File: config.mk
export PLATFORM = ihp-sg13g2
export DESIGN_NAME = shift_reg_sequencer
export DESIGN_NICKNAME = d
export VERILOG_FILES = /design/src/rtl/shift_seq_pkg.sv /design/src/rtl/shift_down_counter.sv /design/src/rtl/shift_reg_sequencer.sv
export SDC_FILE = /design/constraint.sdc
export NUM_CORES = 1
export LEC_CHECK = 0
export BUFFER_PORTS_ARGS = -buffer_cell sg13g2_buf_2
export CAP_MARGIN = 5
export CORE_MARGIN = 20
export CORE_UTILIZATION = 49
export CTS_CLUSTER_SIZE = 5
export DETAILED_ROUTE_END_ITERATION = 16
export MAX_ROUTING_LAYER = Metal4
export PLACE_DENSITY = 0.8
export SETUP_SLACK_MARGIN = 0.3
export SLEW_MARGIN = 20
export SYNTH_ARGS = -nofsm -noshare
export SYNTH_HDL_FRONTEND = slang
export SYNTH_SLANG_ARGS = --single-unit
export TNS_END_PERCENT = 5
File: constraint.sdc
create_clock -name clk -period 1.2 [get_ports clk]
set_input_delay 0.24 -clock clk [delete_from_list [all_inputs] [get_ports clk]]
set_output_delay 0.24 -clock clk [all_outputs]
set_load 0.03 [all_outputs]
File: src/rtl/shift_seq_pkg.sv
// Shared encodings for the shift-register command sequencer:
// command op codes, Shift_Register mode codes and FSM state encodings.
package shift_seq_pkg;

  localparam logic [1:0] OP_LOAD     = 2'b00;
  localparam logic [1:0] OP_SHL      = 2'b01;
  localparam logic [1:0] OP_SHR      = 2'b10;
  localparam logic [1:0] OP_LOAD_SHR = 2'b11;

  localparam logic [1:0] SR_HOLD = 2'b00;
  localparam logic [1:0] SR_SHL  = 2'b01;
  localparam logic [1:0] SR_SHR  = 2'b10;
  localparam logic [1:0] SR_LOAD = 2'b11;

  localparam logic [2:0] ST_IDLE   = 3'd0;
  localparam logic [2:0] ST_LOAD   = 3'd1;
  localparam logic [2:0] ST_SHIFT  = 3'd2;
  localparam logic [2:0] ST_SETTLE = 3'd3;
  localparam logic [2:0] ST_DONE   = 3'd4;

  function automatic logic is_right_op(input logic [1:0] op);
    return (op == OP_SHR) || (op == OP_LOAD_SHR);
  endfunction

endpackage

File: src/rtl/shift_down_counter.sv
// Loadable down-counter that counts the remaining shift cycles of a command.
// Saturates at zero; zero_o/one_o flag the terminal values for the FSM.
module shift_down_counter #(
  parameter int unsigned CNT_W = 4
) (
  input  logic             clk,
  input  logic             rst_n,
  input  logic             load_i,
  input  logic             dec_i,
  input  logic [CNT_W-1:0] value_i,
  output logic             zero_o,
  output logic             one_o
);

  logic [CNT_W-1:0] cnt_q, cnt_d;

  always_comb begin
    cnt_d = cnt_q;
    if (load_i) begin
      cnt_d = value_i;
    end else if (dec_i && (cnt_q != '0)) begin
      cnt_d = cnt_q - CNT_W'(1);
    end
  end

  always_ff @(posedge clk or negedge rst_n) begin
    if (!rst_n) begin
      cnt_q <= '0;
    end else begin
      cnt_q <= cnt_d;
    end
  end

  assign zero_o = (cnt_q == '0);
  assign one_o  = (cnt_q == CNT_W'(1));

endmodule

File: src/rtl/shift_reg_sequencer.sv
// Counted command sequencer driving the Shift_Register i/s/r pins one operation per clock,
// then capturing the register's parallel output as the command result.
module shift_reg_sequencer
  import shift_seq_pkg::*;
#(
  parameter int unsigned WIDTH = 8,
  parameter int unsigned CNT_W = 4
) (
  input  logic             clk,
  input  logic             reset,
  input  logic             cmd_valid,
  output logic             cmd_ready,
  input  logic [1:0]       cmd_op,
  input  logic [WIDTH-1:0] cmd_data,
  input  logic [CNT_W-1:0] cmd_count,
  input  logic             cmd_fill,
  output logic [WIDTH-1:0] sr_i,
  output logic [1:0]       sr_s,
  output logic             sr_r,
  input  logic [WIDTH-1:0] sr_o,
  output logic             busy,
  output logic             done,
  output logic [WIDTH-1:0] result
);

  logic [2:0]       state_q, state_d;
  logic [1:0]       op_q;
  logic             fill_q;
  logic             cmd_ready_q;
  logic             done_q;
  logic [WIDTH-1:0] result_q, result_d;
  logic [WIDTH-1:0] sr_i_q, sr_i_d;
  logic [1:0]       sr_s_q, sr_s_d;
  logic             sr_r_q, sr_r_d;

  logic             handshake;
  logic [CNT_W-1:0] cnt_clamped;
  logic             cnt_load, cnt_dec, cnt_zero, cnt_one;
  logic [1:0]       op_eff;
  logic             fill_eff;

  assign handshake   = cmd_valid && cmd_ready_q;
  assign cnt_clamped = (cmd_count > CNT_W'(WIDTH)) ? CNT_W'(WIDTH) : cmd_count;

  // Pin outputs are registered from the next state, so on the accepting edge the
  // op/fill registers are not yet loaded and the live command fields are used instead.
  assign op_eff   = (state_q == ST_IDLE) ? cmd_op   : op_q;
  assign fill_eff = (state_q == ST_IDLE) ? cmd_fill : fill_q;

  shift_down_counter #(
    .CNT_W (CNT_W)
  ) u_cnt (
    .clk     (clk),
    .rst_n   (reset),
    .load_i  (cnt_load),
    .dec_i   (cnt_dec),
    .value_i (cnt_clamped),
    .zero_o  (cnt_zero),
    .one_o   (cnt_one)
  );

  always_comb begin
    state_d  = state_q;
    cnt_load = 1'b0;
    cnt_dec  = 1'b0;
    case (state_q)
      ST_IDLE: begin
        if (handshake) begin
          cnt_load = 1'b1;
          if ((cmd_op == OP_LOAD) || (cmd_op == OP_LOAD_SHR)) begin
            state_d = ST_LOAD;
          end else if (cnt_clamped == '0) begin
            state_d = ST_SETTLE;
          end else begin
            state_d = ST_SHIFT;
          end
        end
      end
      ST_LOAD: begin
        state_d = ((op_q == OP_LOAD_SHR) && !cnt_zero) ? ST_SHIFT : ST_SETTLE;
      end
      ST_SHIFT: begin
        cnt_dec = 1'b1;
        if (cnt_one) begin
          state_d = ST_SETTLE;
        end
      end
      ST_SETTLE: state_d = ST_DONE;
      ST_DONE:   state_d = ST_IDLE;
      default:   state_d = ST_IDLE;
    endcase
  end

  always_comb begin
    sr_s_d = SR_HOLD;
    sr_i_d = '0;
    sr_r_d = 1'b0;
    case (state_d)
      ST_LOAD: begin
        sr_s_d = SR_LOAD;
        sr_i_d = cmd_data;
      end
      ST_SHIFT: begin
        if (is_right_op(op_eff)) begin
          sr_s_d = SR_SHR;
          sr_r_d = fill_eff;
        end else begin
          sr_s_d = SR_SHL;
        end
      end
      default: ;
    endcase
  end

  assign result_d = (state_q == ST_SETTLE) ? sr_o : result_q;

  always_ff @(posedge clk or negedge reset) begin
    if (!reset) begin
      state_q     <= ST_IDLE;
      op_q        <= OP_LOAD;
      fill_q      <= 1'b0;
      cmd_ready_q <= 1'b0;
      done_q      <= 1'b0;
      result_q    <= '0;
      sr_i_q      <= '0;
      sr_s_q      <= SR_HOLD;
      sr_r_q      <= 1'b0;
    end else begin
      state_q     <= state_d;
      cmd_ready_q <= (state_d == ST_IDLE);
      done_q      <= (state_d == ST_DONE);
      result_q    <= result_d;
      sr_i_q      <= sr_i_d;
      sr_s_q      <= sr_s_d;
      sr_r_q      <= sr_r_d;
      if (handshake) begin
        op_q   <= cmd_op;
        fill_q <= cmd_fill;
      end
    end
  end

  assign cmd_ready = cmd_ready_q;
  assign busy      = (state_q != ST_IDLE);
  assign done      = done_q;
  assign result    = result_q;
  assign sr_i      = sr_i_q;
  assign sr_s      = sr_s_q;
  assign sr_r      = sr_r_q;

endmodule
Word-level counts from Yosys, hierarchy flattened

Index checks and enable logic that the tools add are counted.

Flip-flop bits (word level): 31
Latch bits: 0
Bits in writable memories: 0
Memory bits (read-only): 0
Memories: 0

Add/sub/neg operators: 1
Multipliers: 0
Divide/modulo/power cells: 0
Order comparisons: 1
Eq/ne operators: 11
Shift-type cells: 0
Multiplexer cells: 19
Bitwise operators: 0
Reduce and logical (&&, ||, !) cells: 14

Operators with widths:

| kind                  | number |
|---|---|
| $mux W4               | 3 |
| $pmux W3 S4           | 1 |
| $eq A3 B2 Y1 const B  | 3 |
| $eq A2 B2 Y1 const B  | 4 |
| $logic_not A4 Y1      | 2 |
| $mux W1               | 8 |
| $mux W8               | 1 |
| $eq A3 B1 Y1 const B  | 2 |
| $logic_not A3 Y1      | 2 |
| $mux W2               | 3 |
| $mux W3               | 2 |
| $eq A4 B1 Y1 const B  | 1 |
| $gt A4 B4 Y1 const B  | 1 |
| $pmux W2 S2           | 1 |
| $reduce_bool A4 Y1    | 1 |
| $sub A4 B1 Y4 const B | 1 |
| $eq A3 B3 Y1 const B  | 1 |
| $logic_and A1 B1 Y1   | 3 |
| $reduce_bool A3 Y1    | 1 |
| $logic_not A2 Y1      | 1 |
| $logic_or A1 B1 Y1    | 2 |
| $reduce_bool A2 Y1    | 1 |
| $logic_not A1 Y1      | 1 |

Logic depth before layout (Yosys ltp)

Gate-level depths: netlist of the first run.

Word-level depth: 9
Gate-level depth with buffers: 7

By module

Synthesis of the first run repeated with hierarchy kept, for this count alone.

Cells, all modules: 118
Area, all modules: 2414.9 µm²

By module, submodules not included:

| module              | times used | cells each | area an instance (µm²) | sequential area each (µm²) |
|---|---|---|---|---|
| shift_reg_sequencer | 1          | 90         | 1988.5                 | 1273.7 |
| shift_down_counter  | 1          | 28         | 426.3                  | 196.0 |

Least setup slack after synthesis of the first run

OpenSTA, ideal clock, no wires.

Path type: register to register
Start point: register cmd_ready_q (netlist: cmd_ready)
End point: register sr_i_q[0] (netlist: sr_i[0])
Library setup time: 0.116 ns
Arrival time: 1.077 ns
Path slack: 0.007 ns
Stages on the path, launching flop included: 6
Clock period less this slack: 1.193 ns
Path through: dfrbpq_1 -> nand2_2 -> nor4_2 -> a22oi_1 -> nor2_2 -> and2_1

Longest elaborated chain between the ends: 5

RTL lines:

| element                | line                       | RTL |
|---|---|---|
| start, declared        | shift_reg_sequencer.sv:29  | `logic cmd_ready_q;` |
| start signal, assigned | shift_reg_sequencer.sv:130 | `cmd_ready_q <= (state_d == ST_IDLE);` |
| $logic_and A1 B1 Y1    | shift_reg_sequencer.sv:42  | `assign handshake = cmd_valid && cmd_ready_q;` |
| $mux W3                | shift_reg_sequencer.sv:68  | `if (handshake) begin` |
| $pmux W3 S4            | shift_reg_sequencer.sv:66  | `case (state_q)` |
| $eq A3 B1 Y1           | shift_reg_sequencer.sv:98  | `case (state_d)` |
| $mux W8                | shift_reg_sequencer.sv:98  |  |
| net sr_i_d[0]          | shift_reg_sequencer.sv:32  | `logic [WIDTH-1:0] sr_i_q, sr_i_d;` |
| end signal, assigned   | shift_reg_sequencer.sv:133 | `sr_i_q <= sr_i_d;` |
| end, declared          | shift_reg_sequencer.sv:32  |  |

The timed path passes the listed nets, and every way through them passes these cells.
A chain may end at the register's enable or synchronous reset.

Worst setup path after layout of the first run

Start point: register state_q[0]
End point: output busy

Longest elaborated chain between the ends: 1

RTL lines:

| element                | line                       | RTL |
|---|---|---|
| start, declared        | shift_reg_sequencer.sv:26  | `logic [2:0] state_q, state_d;` |
| start signal, assigned | shift_reg_sequencer.sv:129 | `state_q <= state_d;` |
| $reduce_bool A3 Y1     | shift_reg_sequencer.sv:144 | `assign busy = (state_q != ST_IDLE);` |
| end, declared          | shift_reg_sequencer.sv:21  | `output logic busy,` |

No other way between the ends.

==> results summary, run 1 <==
The worst register-to-register path begins at done$_DFF_PN0_. The floorplan core area is 4380 um^2. After routing, the total negative slack on setup checks comes to 0 ns. The floorplan row count came out at 17. The static leakage came out at 111.6 nW. The final core utilization is 0.6814. The total length of routed wires came out at 4.557 mm. The total count of hold-check failures in the final report came out at 0. The number of buffers created by CTS came out at 9. The worst slack after detailed placement is 0.003126 ns.

The initial cell density of the core is 0.5244. After detailed routing, the Metal3 layer carries 1.821 mm of wire. The global placement routability congestion is 0.6585.

After detailed routing, the average wire length per cell comes to 24.77 um. Clock skew on the completed layout was measured at 0.01254 ns. The destination of the worst register-to-register timing path is u_cnt.cnt_q[1]$_DFFE_PN0P_. The arrival time of data at the critical path endpoint is 0.78 ns. The sequential cell area fraction in the yosys report is 0.6398. The number of global-route vias before repair was 1017. The floorplan step defined a die boundary enclosing 11760 um^2. The total global routing track utilization came out at 0.07767.

The path with the worst hold slack has its endpoint at sr_i[2]$_DFF_PN0_. Timing would allow up to 981.8 MHz. The buffer depth of the longest clock path is 2. The post-layout minimum cycle time came out at 1.019 ns. Synthesis produced 105 cells. The final setup violation count came out at 0. The element type at the critical path end is a primary output. The width of the chip is 108.5 um.

The clock-pin slew on the worst setup and hold paths is 0.05 ns. The synthesized area per cell is 21.88 um^2. The first detailed-routing pass ran for 4 iterations. The number of clock sinks is 30. The worst-skew pair later-pin latency came out at 0.23 ns. The height of the chip is 108.5 um. The total grt overflow came out at 0. For this run, the number of Yosys warnings is 1. Summed over all nets, wire length on Metal4 after detailed routing comes to 97 um.

The standard cell area after detailed placement is 2731 um^2. The class of the tightest hold or removal check is in -> reg. The period utilization is 0.8488. Of all nets on the critical path, the largest fanout is 3. The max-fanout violation count is 0. After detailed placement, the design holds a cell count of 155.

The number of well-tap cells placed is 0. 0 antenna diodes ended up in the layout. The count of vias placed by the detailed router is 1016. The data required time at the worst endpoint came out at 0.96 ns. The element type at the critical path start is a register. On the worst path, the slowest cell contributes a delay of 0.19 ns.

The peak ir drop on the vdd network is 11.91 mV. The TritonCTS clock tree is built. The number of distinct library cell variants in the gate-level netlist after synthesis is 26.

The maximum level of the CTS H-tree came out at 3. Dividing the detail-routed via count by the number of cells gives 5.522. Port buffering added 47 buffers. Across all register-to-register paths, the minimum setup slack is 0.18 ns. The cell sitting at the root of the clock tree is a sg13g2_buf_2. The final critical-path setup slack came out at 0.1814 ns. The maximum number of pins on one net before global-route repair came out at 9. The number of cell instances on the worst register-to-register path is 5. The number of nets produced by synthesis came out at 131. At the end of the flow, the number of nets in the layout was 205. The number of cells on the worst hold path came out at 2.

The flow ran to the end, and the final reports show no timing, DRC or antenna violations. Setup repair after global routing could not meet its margin everywhere. The ratio of cells with drive above 1 in the final layout came out at 0.4022. The register bit total from synthesis is 30. The number of DRC markers in iteration 0 came out at 105. The final cell count without fillers came out at 184. The top-level port count is 48. The total routed wire length on the Metal2 layer is 2.638 mm. The total power draw came out at 3.555 mW. The initial antenna violation count is 0. The number of max-cap violations is 0. The half-perimeter wire length after detailed placement is 3.431 mm.

The cell area that synthesis handed to floorplanning was 2297 um^2. The number of max-slew violations in the final report is 0. The area growth from synthesis to layout is 29.94%. The number of buffers inserted for hold repair after clock tree synthesis came out at 0.

In this run the power density over the cells is 1191 nW/um^2. With fillers left out, the area of the finished cells amounts to 2985 um^2. The critical path goes through buf_1, nor3_2, inv_2, buf_4.

The critical path is of the reg -> out type. The worst pin sits at a relative slew slack of 0.9117. For the pin with the worst max-slew slack, the measured transition is 0.2215 ns. Hold is met by 0.1561 ns. The total DRC errors in the routed layout came out at 0. The detail route stage leaves a number of antenna-violating nets equal to 0.

The hold path startpoint is cmd_data[2]. The largest individual stage delay along the critical path comes from the cell sg13g2_dfrbpq_2. The first global-routing pass estimated 7.005 mm of wire.
-- cell families (layout without fill, tap and decap cells) --
kind of cell           Yosys count  after routing  synth area share
flip-flops                      30             30            0.6398
multiplexers                    13             13            0.1035
AO/OA/AOI/OAI                   14             14           0.05607
buffers and inverters            6             85           0.02449
XOR/XNOR                         1              1          0.006319
AND/OR/NAND/NOR                 41             41            0.1698
-- synthesized netlist by cell type --
master            n  share of area
sg13g2_nand2b_1   3          0.012
sg13g2_nand2_1    2         0.0063
sg13g2_nor4_2     1         0.0095
sg13g2_buf_8      1          0.010
sg13g2_mux2_1    12          0.095
sg13g2_and2_1    11          0.043
sg13g2_a22oi_1    1         0.0047
sg13g2_nand3_1    3          0.012
sg13g2_nor2_1     5          0.016
sg13g2_buf_2      1         0.0039
sg13g2_mux2_2     1         0.0087
sg13g2_o21ai_1    8          0.032
sg13g2_or4_1      1         0.0063
sg13g2_inv_1      3         0.0071
sg13g2_a21oi_1    5          0.020
sg13g2_or2_1      2         0.0079
sg13g2_nor4_1     2         0.0095
sg13g2_xnor2_1    1         0.0063
sg13g2_dfrbpq_1  30           0.64
sg13g2_nand3b_1   1         0.0055
sg13g2_buf_1      1         0.0032
sg13g2_nand2_2    1         0.0047
sg13g2_nor2_2     1         0.0047
sg13g2_nor3_1     4          0.016
sg13g2_or2_2      1         0.0047
sg13g2_nor2b_1    3          0.012
-- layout make-up --
cell class,instances,area [um^2]
sequential,30,1484
fill,192,1395
multi-input combinational,69,778.4
timing repair buffer,66,575.2
clock buffer,14,117.9
inverter,3,18.14
clock inverter,2,10.89
-- placed cells by master (no fill, tap or decap) --
cell,count
sg13g2_buf_2,58
sg13g2_dfrbpq_1,22
sg13g2_buf_1,21
sg13g2_mux2_1,12
sg13g2_and2_1,11
sg13g2_o21ai_1,8
sg13g2_dfrbpq_2,8
sg13g2_nor2_1,5
sg13g2_a21oi_1,5
sg13g2_inv_1,4
sg13g2_nand3_1,3
sg13g2_nor3_1,3
sg13g2_nand2b_1,3
sg13g2_nor2b_1,3
sg13g2_nor4_1,2
sg13g2_or2_1,2
sg13g2_nand2_1,2
sg13g2_nand2_2,1
sg13g2_nor4_2,1
sg13g2_xnor2_1,1
sg13g2_or4_1,1
sg13g2_a22oi_1,1
sg13g2_nor2_2,1
sg13g2_nor3_2,1
sg13g2_inv_2,1
sg13g2_or2_2,1
sg13g2_nand3b_1,1
sg13g2_mux2_2,1
sg13g2_buf_4,1
-- worst max path at each step --
stage / from / endpoint
detailed placement: cmd_valid / sr_i[3]$_DFF_PN0_
global route: u_cnt.cnt_q[2]$_DFFE_PN0P_ / sr_s[0]$_DFF_PN0_
floorplan: cmd_ready$_DFF_PN0_ / sr_i[0]$_DFF_PN0_
global placement: cmd_op[1] / sr_r$_DFF_PN0_
CTS: u_cnt.cnt_q[2]$_DFFE_PN0P_ / sr_s[0]$_DFF_PN0_
finish: state_q[0]$_DFF_PN0_ / busy
-- worst max-delay path, delay by kind of cell, from the launching register on --
| family | cells | cell delay, ns |
|---|---|---|
| flops | 1 | 0.19 |
| simple gates | 1 | 0.13 |
| buf+inv | 3 | 0.24 |
-- power by group --
part / internal (mW) / switching, mW
combinational: 0.506 / 0.632
clock: 0.198 / 0.230
sequential: 1.87 / 0.125
total: 2.57 / 0.986
-- what timing repair did --
item                                    4_1_cts  5_1_grt
gates resized for setup                      10        0
setup buffers                                10        3
pin swaps                                     7        2
endpoints found under the hold margin         0        0
endpoints found under the setup margin       26       27
-- registers in the layout (all words and copies together) (netlist names) --
name,count
state_q,2
done,1
sr_i,8
sr_r,1
result,8
fill_q,1
cmd_ready,1
op_q,2
sr_s,2
u_cnt.cnt_q,4
-- metal layers --
layer | global-route usage | vias up | part of all wire
Metal1 | - | 537 | -
Metal2 | 0.1553 | 457 | 0.58
Metal3 | 0.07766 | 22 | 0.40
Metal4 | 0 | 0 | 0.021
Metal5 | - | - | 0
(Power assumes the default switching activity.)
==> inputs of run 2 (changes only) <==
--- a/config.mk
+++ b/config.mk
@@ -8,11 +8,11 @@
 export BUFFER_PORTS_ARGS = -buffer_cell sg13g2_buf_2
 export CAP_MARGIN = 5
 export CORE_MARGIN = 20
-export CORE_UTILIZATION = 49
+export CORE_UTILIZATION = 45
 export CTS_CLUSTER_SIZE = 5
 export DETAILED_ROUTE_END_ITERATION = 16
 export MAX_ROUTING_LAYER = Metal4
-export PLACE_DENSITY = 0.8
+export PLACE_DENSITY = 0.77
 export SETUP_SLACK_MARGIN = 0.3
 export SLEW_MARGIN = 20
 export SYNTH_ARGS = -nofsm -noshare
==> constraint.sdc (replaced) <==
create_clock -name clk -period 0.9 [get_ports clk]
set_input_delay 0.18 -clock clk [delete_from_list [all_inputs] [get_ports clk]]
set_output_delay 0.18 -clock clk [all_outputs]
set_load 0.03 [all_outputs]
==> run 2 against run 1 <==
Against the previous run:
- register-to-register slack got worse by 0.35 ns
- routed wire length up 9.1%
- the run now ends with negative setup slack unresolved
- highest routed layer unchanged
- global-route usage grew 0.35 points
- die area is 5.6% higher
- via count increased by 5.7%
- core utilization up 5.7 points
- critical path depth up 2
- sequential share of layout area shrank 7.7 points
==> results summary, run 2 (synthesis gave the netlist of run 1 again) <==
Run status: finished with violations (was completed). The largest fanout on the critical path came out at 8 (was 3). The worst-skew pair later-pin latency is 0.21 ns (was 0.23 ns). The number of buffers created by CTS was 9 (unchanged). The clock-pin slew on the worst setup and hold paths came out at 0.04 ns (was 0.05 ns). The element type at the critical path end is a register (was primary output). The internal power summed over all cells is 4.192 mW (was 2.569 mW). The top-level port count came out at 48 (unchanged). The data required time at the worst endpoint came to 1.00 ns (was 0.96 ns). The half-perimeter wire length after detailed placement is 3.637 mm (was 3.431 mm). The final-stage net count came to 226 (was 205). The floorplan row count came to 18 (was 17). The power density over the cells came out at 1596 nW/um^2 (was 1191 nW/um^2). The routed length per instance is 24.86 um (was 24.77 um).

The type of the worst setup path is reg -> reg (was reg -> out). The final critical-path setup slack is -0.1662 ns (was 0.1814 ns). The area growth from synthesis to layout came out at 55.29% (was 29.94%). The destination of the worst register-to-register timing path was sr_i[7]$_DFF_PN0_ (was u_cnt.cnt_q[1]$_DFFE_PN0P_). The launch instance of the worst register-to-register path is state_q[1]$_DFF_PN0_ (was done$_DFF_PN0_). The maximum clock rate is 937.9 MHz. Cell-by-cell listing of the critical path: buf_8, nor4_2, a22oi_1, buf_1, nor2_2, and2_1 (was buf_1, nor3_2, inv_2, buf_4).

The number of global-route vias before repair came out at 1111 (was 1017). The initial cell density of the core came to 0.4752 (was 0.5244). The number of clock sinks was 30 (unchanged).

The final reports fail on negative setup slack. After layout, the minimum clock period comes to 1.066 ns. The height of the chip came out at 111.4 um (was 108.5 um).

The antenna diode instance count came out at 0 (unchanged). The TritonCTS clock tree is built (unchanged). The ratio of routed vias to standard cells is 5.370 (was 5.522). The floorplan core area is 4834 um^2 (was 4380 um^2). The number of max-slew violations in the final report came out at 0 (unchanged). The number of max-cap violations came out at 0 (unchanged).

The fraction of power consumed by combinational cells is 0.400 (was 0.320). The clock network power share is 0.119 (was 0.120). The total global routing track utilization came out at 0.08116 (was 0.07767). The total count of hold-check failures in the final report was 0 (unchanged).

The max-fanout violation count came out at 0 (unchanged). The number of cell instances on the worst register-to-register path came out at 6 (was 5). The period utilization is 1.185. The delay of the slowest cell on the worst path came out at 0.19 ns (about the same).

The arrival time of data at the critical path endpoint came out at 1.16 ns (was 0.78 ns). The maximum clock skew at final layout is 0.002432 ns (was 0.01254 ns). The number of cells on the worst hold path came out at 2 (unchanged). The switching power total is 1.500 mW (was 986.4 uW). The maximum number of pins on one net before global-route repair came out at 9 (unchanged). The fill cell instance count of the final layout came to 187 (was 192).

The width of the chip is 111.4 um (was 108.5 um). The total power draw came to 5.692 mW (was 3.555 mW). The measured slew at the worst slew-check pin is 0.2358 ns (was 0.2215 ns). The total grt overflow came out at 0 (unchanged). The hold path startpoint is cmd_data[3] (was cmd_data[2]). The root buffer cell is sg13g2_buf_4 (was sg13g2_buf_2). The worst slack after detailed placement came out at -0.1905 ns (was 0.003126 ns). The initial antenna violation count is 0 (unchanged). The count of port buffers added during placement came to 47 (unchanged).

The fraction of power consumed by sequential logic came to 0.480 (was 0.560). The first-pass detailed-route iteration total is 4 (unchanged). The global placement routability congestion came out at 0.6586 (was 0.6585). The setup slack of the worst register-to-register path came out at -0.17 ns (was 0.18 ns). The net switching share of the total power is 0.2636 (was 0.2775). The number of DRC markers in iteration 0 came to 44 (was 105). Unrepaired setup endpoints after global routing: true (unchanged). The class of the tightest hold or removal check is in -> reg (unchanged). The total length of routed wires came to 4.972 mm (was 4.557 mm).

The highest-delay cell along the critical path is sg13g2_dfrbpq_2 (unchanged). The buffer depth of the longest clock path is 2 (unchanged). The number of well-tap cells placed is 0 (unchanged).

The wire length of the first global-routing pass came out at 7.358 mm (was 7.005 mm). The leading cell type in the layout, fill and taps excluded is sg13g2_buf_2 (unchanged). The floorplan die area was 12420 um^2 (was 11760 um^2).

The post-detailed-route count of antenna-violating nets is 0 (unchanged). The count of vias placed by the detailed router came out at 1074 (was 1016). Commonest non-fill, non-tap cells in the layout: sg13g2_buf_2, sg13g2_buf_1, sg13g2_buf_8, sg13g2_dfrbpq_2, sg13g2_dfrbpq_1 (was sg13g2_buf_2, sg13g2_dfrbpq_1, sg13g2_buf_1, sg13g2_mux2_1, sg13g2_and2_1).

The end point of the most critical hold path is sr_i[3]$_DFF_PN0_ (was sr_i[2]$_DFF_PN0_). The final setup violation count came out at 25 (was 0). The element type at the critical path start was a register (unchanged).

The worst slew margin relative to its limit is 0.9060 (was 0.9117). The static leakage came out at 118.5 nW (was 111.6 nW). The peak ir drop on the vdd network came out at 25.16 mV (was 11.91 mV). The ratio of cells with drive above 1 in the final layout is 0.4850 (was 0.4022). The maximum level of the CTS H-tree is 3 (unchanged). The total DRC errors in the routed layout is 0 (unchanged).
## run 2: cell count changes in the layout (fill, tap and decap cells not counted), sizes merged
| cell | before | now |
|---|---|---|
| buf | 80 | 96 |
## run 2: power by group through the flow
| stage | registers, mW | logic, mW | clock network (mW) |
|---|---|---|---|
| floorplan | 2.91 | 0.714 | 0 |
| global placement | 2.62 | 1.58 | 0 |
| detailed placement | 2.64 | 1.63 | 0 |
| CTS | 2.72 | 2.16 | 0.696 |
| global route | 2.77 | 2.43 | 0.767 |
| finish | 2.73 | 2.28 | 0.680 |
## run 2: through the flow
stage               hold slack (ns)  cell area, um^2  TNS (ns)    util  instances
floorplan                    0.2713             2299    -3.857       -        105
global placement             0.3075             2943    -1.934  0.6089        179
detailed placement           0.3068             2943    -2.735  0.6089        179
CTS                          0.1077             3485    -1.354  0.7211        195
global route                0.09075             3567    -3.772  0.7380        200
finish                       0.1151             3567    -2.200  0.7380        200
## run 2: worst max-delay path by stage
stage	start	end	slack [ns]	cells past startpoint
2_1_floorplan	cmd_ready$_DFF_PN0_	sr_i[0]$_DFF_PN0_	-0.26	5
3_3_place_gp	cmd_count[1]	sr_i[4]$_DFF_PN0_	-0.14	6
3_5_place_dp	cmd_op[1]	sr_r$_DFF_PN0_	-0.19	7
4_1_cts	done$_DFF_PN0_	busy	-0.11	5
5_1_grt	u_cnt.cnt_q[1]$_DFFE_PN0P_	sr_s[1]$_DFF_PN0_	-0.24	6
6_report	state_q[1]$_DFF_PN0_	sr_i[7]$_DFF_PN0_	-0.17	6
## run 2: layer usage
metal   up-vias  GRT usage  wire length, um
Metal1      575          -                -
Metal2      463     0.1671             2898
Metal3       36    0.07766             1888
Metal4        0          0              186
Metal5        -          -                0
## run 2: area by class of cell
class / count / area (um^2) / area share
Multi-Input combinational cell: 69 / 800.2 / 0.2243
Clock inverter: 2 / 10.89 / 0.003052
Inverter: 3 / 18.14 / 0.005086
Sequential cell: 30 / 1501 / 0.4207
Timing Repair Buffer: 87 / 1107 / 0.3103
Clock buffer: 9 / 130.6 / 0.03662
## run 2: what timing repair did
item,4_1_cts,5_1_grt
hold buffers,0,0
endpoints found under the setup margin,52,52
setup buffers,5,5
resized for setup,62,13
pin swaps,2,9
## run 2: worst max-delay path: cells and delay by family, from the launching register on
| family | cells | cell delay, ns |
|---|---|---|
| AND/OR/NAND/NOR | 3 | 0.42 |
| flip-flops | 1 | 0.19 |
| buffers and inverters | 2 | 0.18 |
| AO/OA/AOI/OAI | 1 | 0.15 |
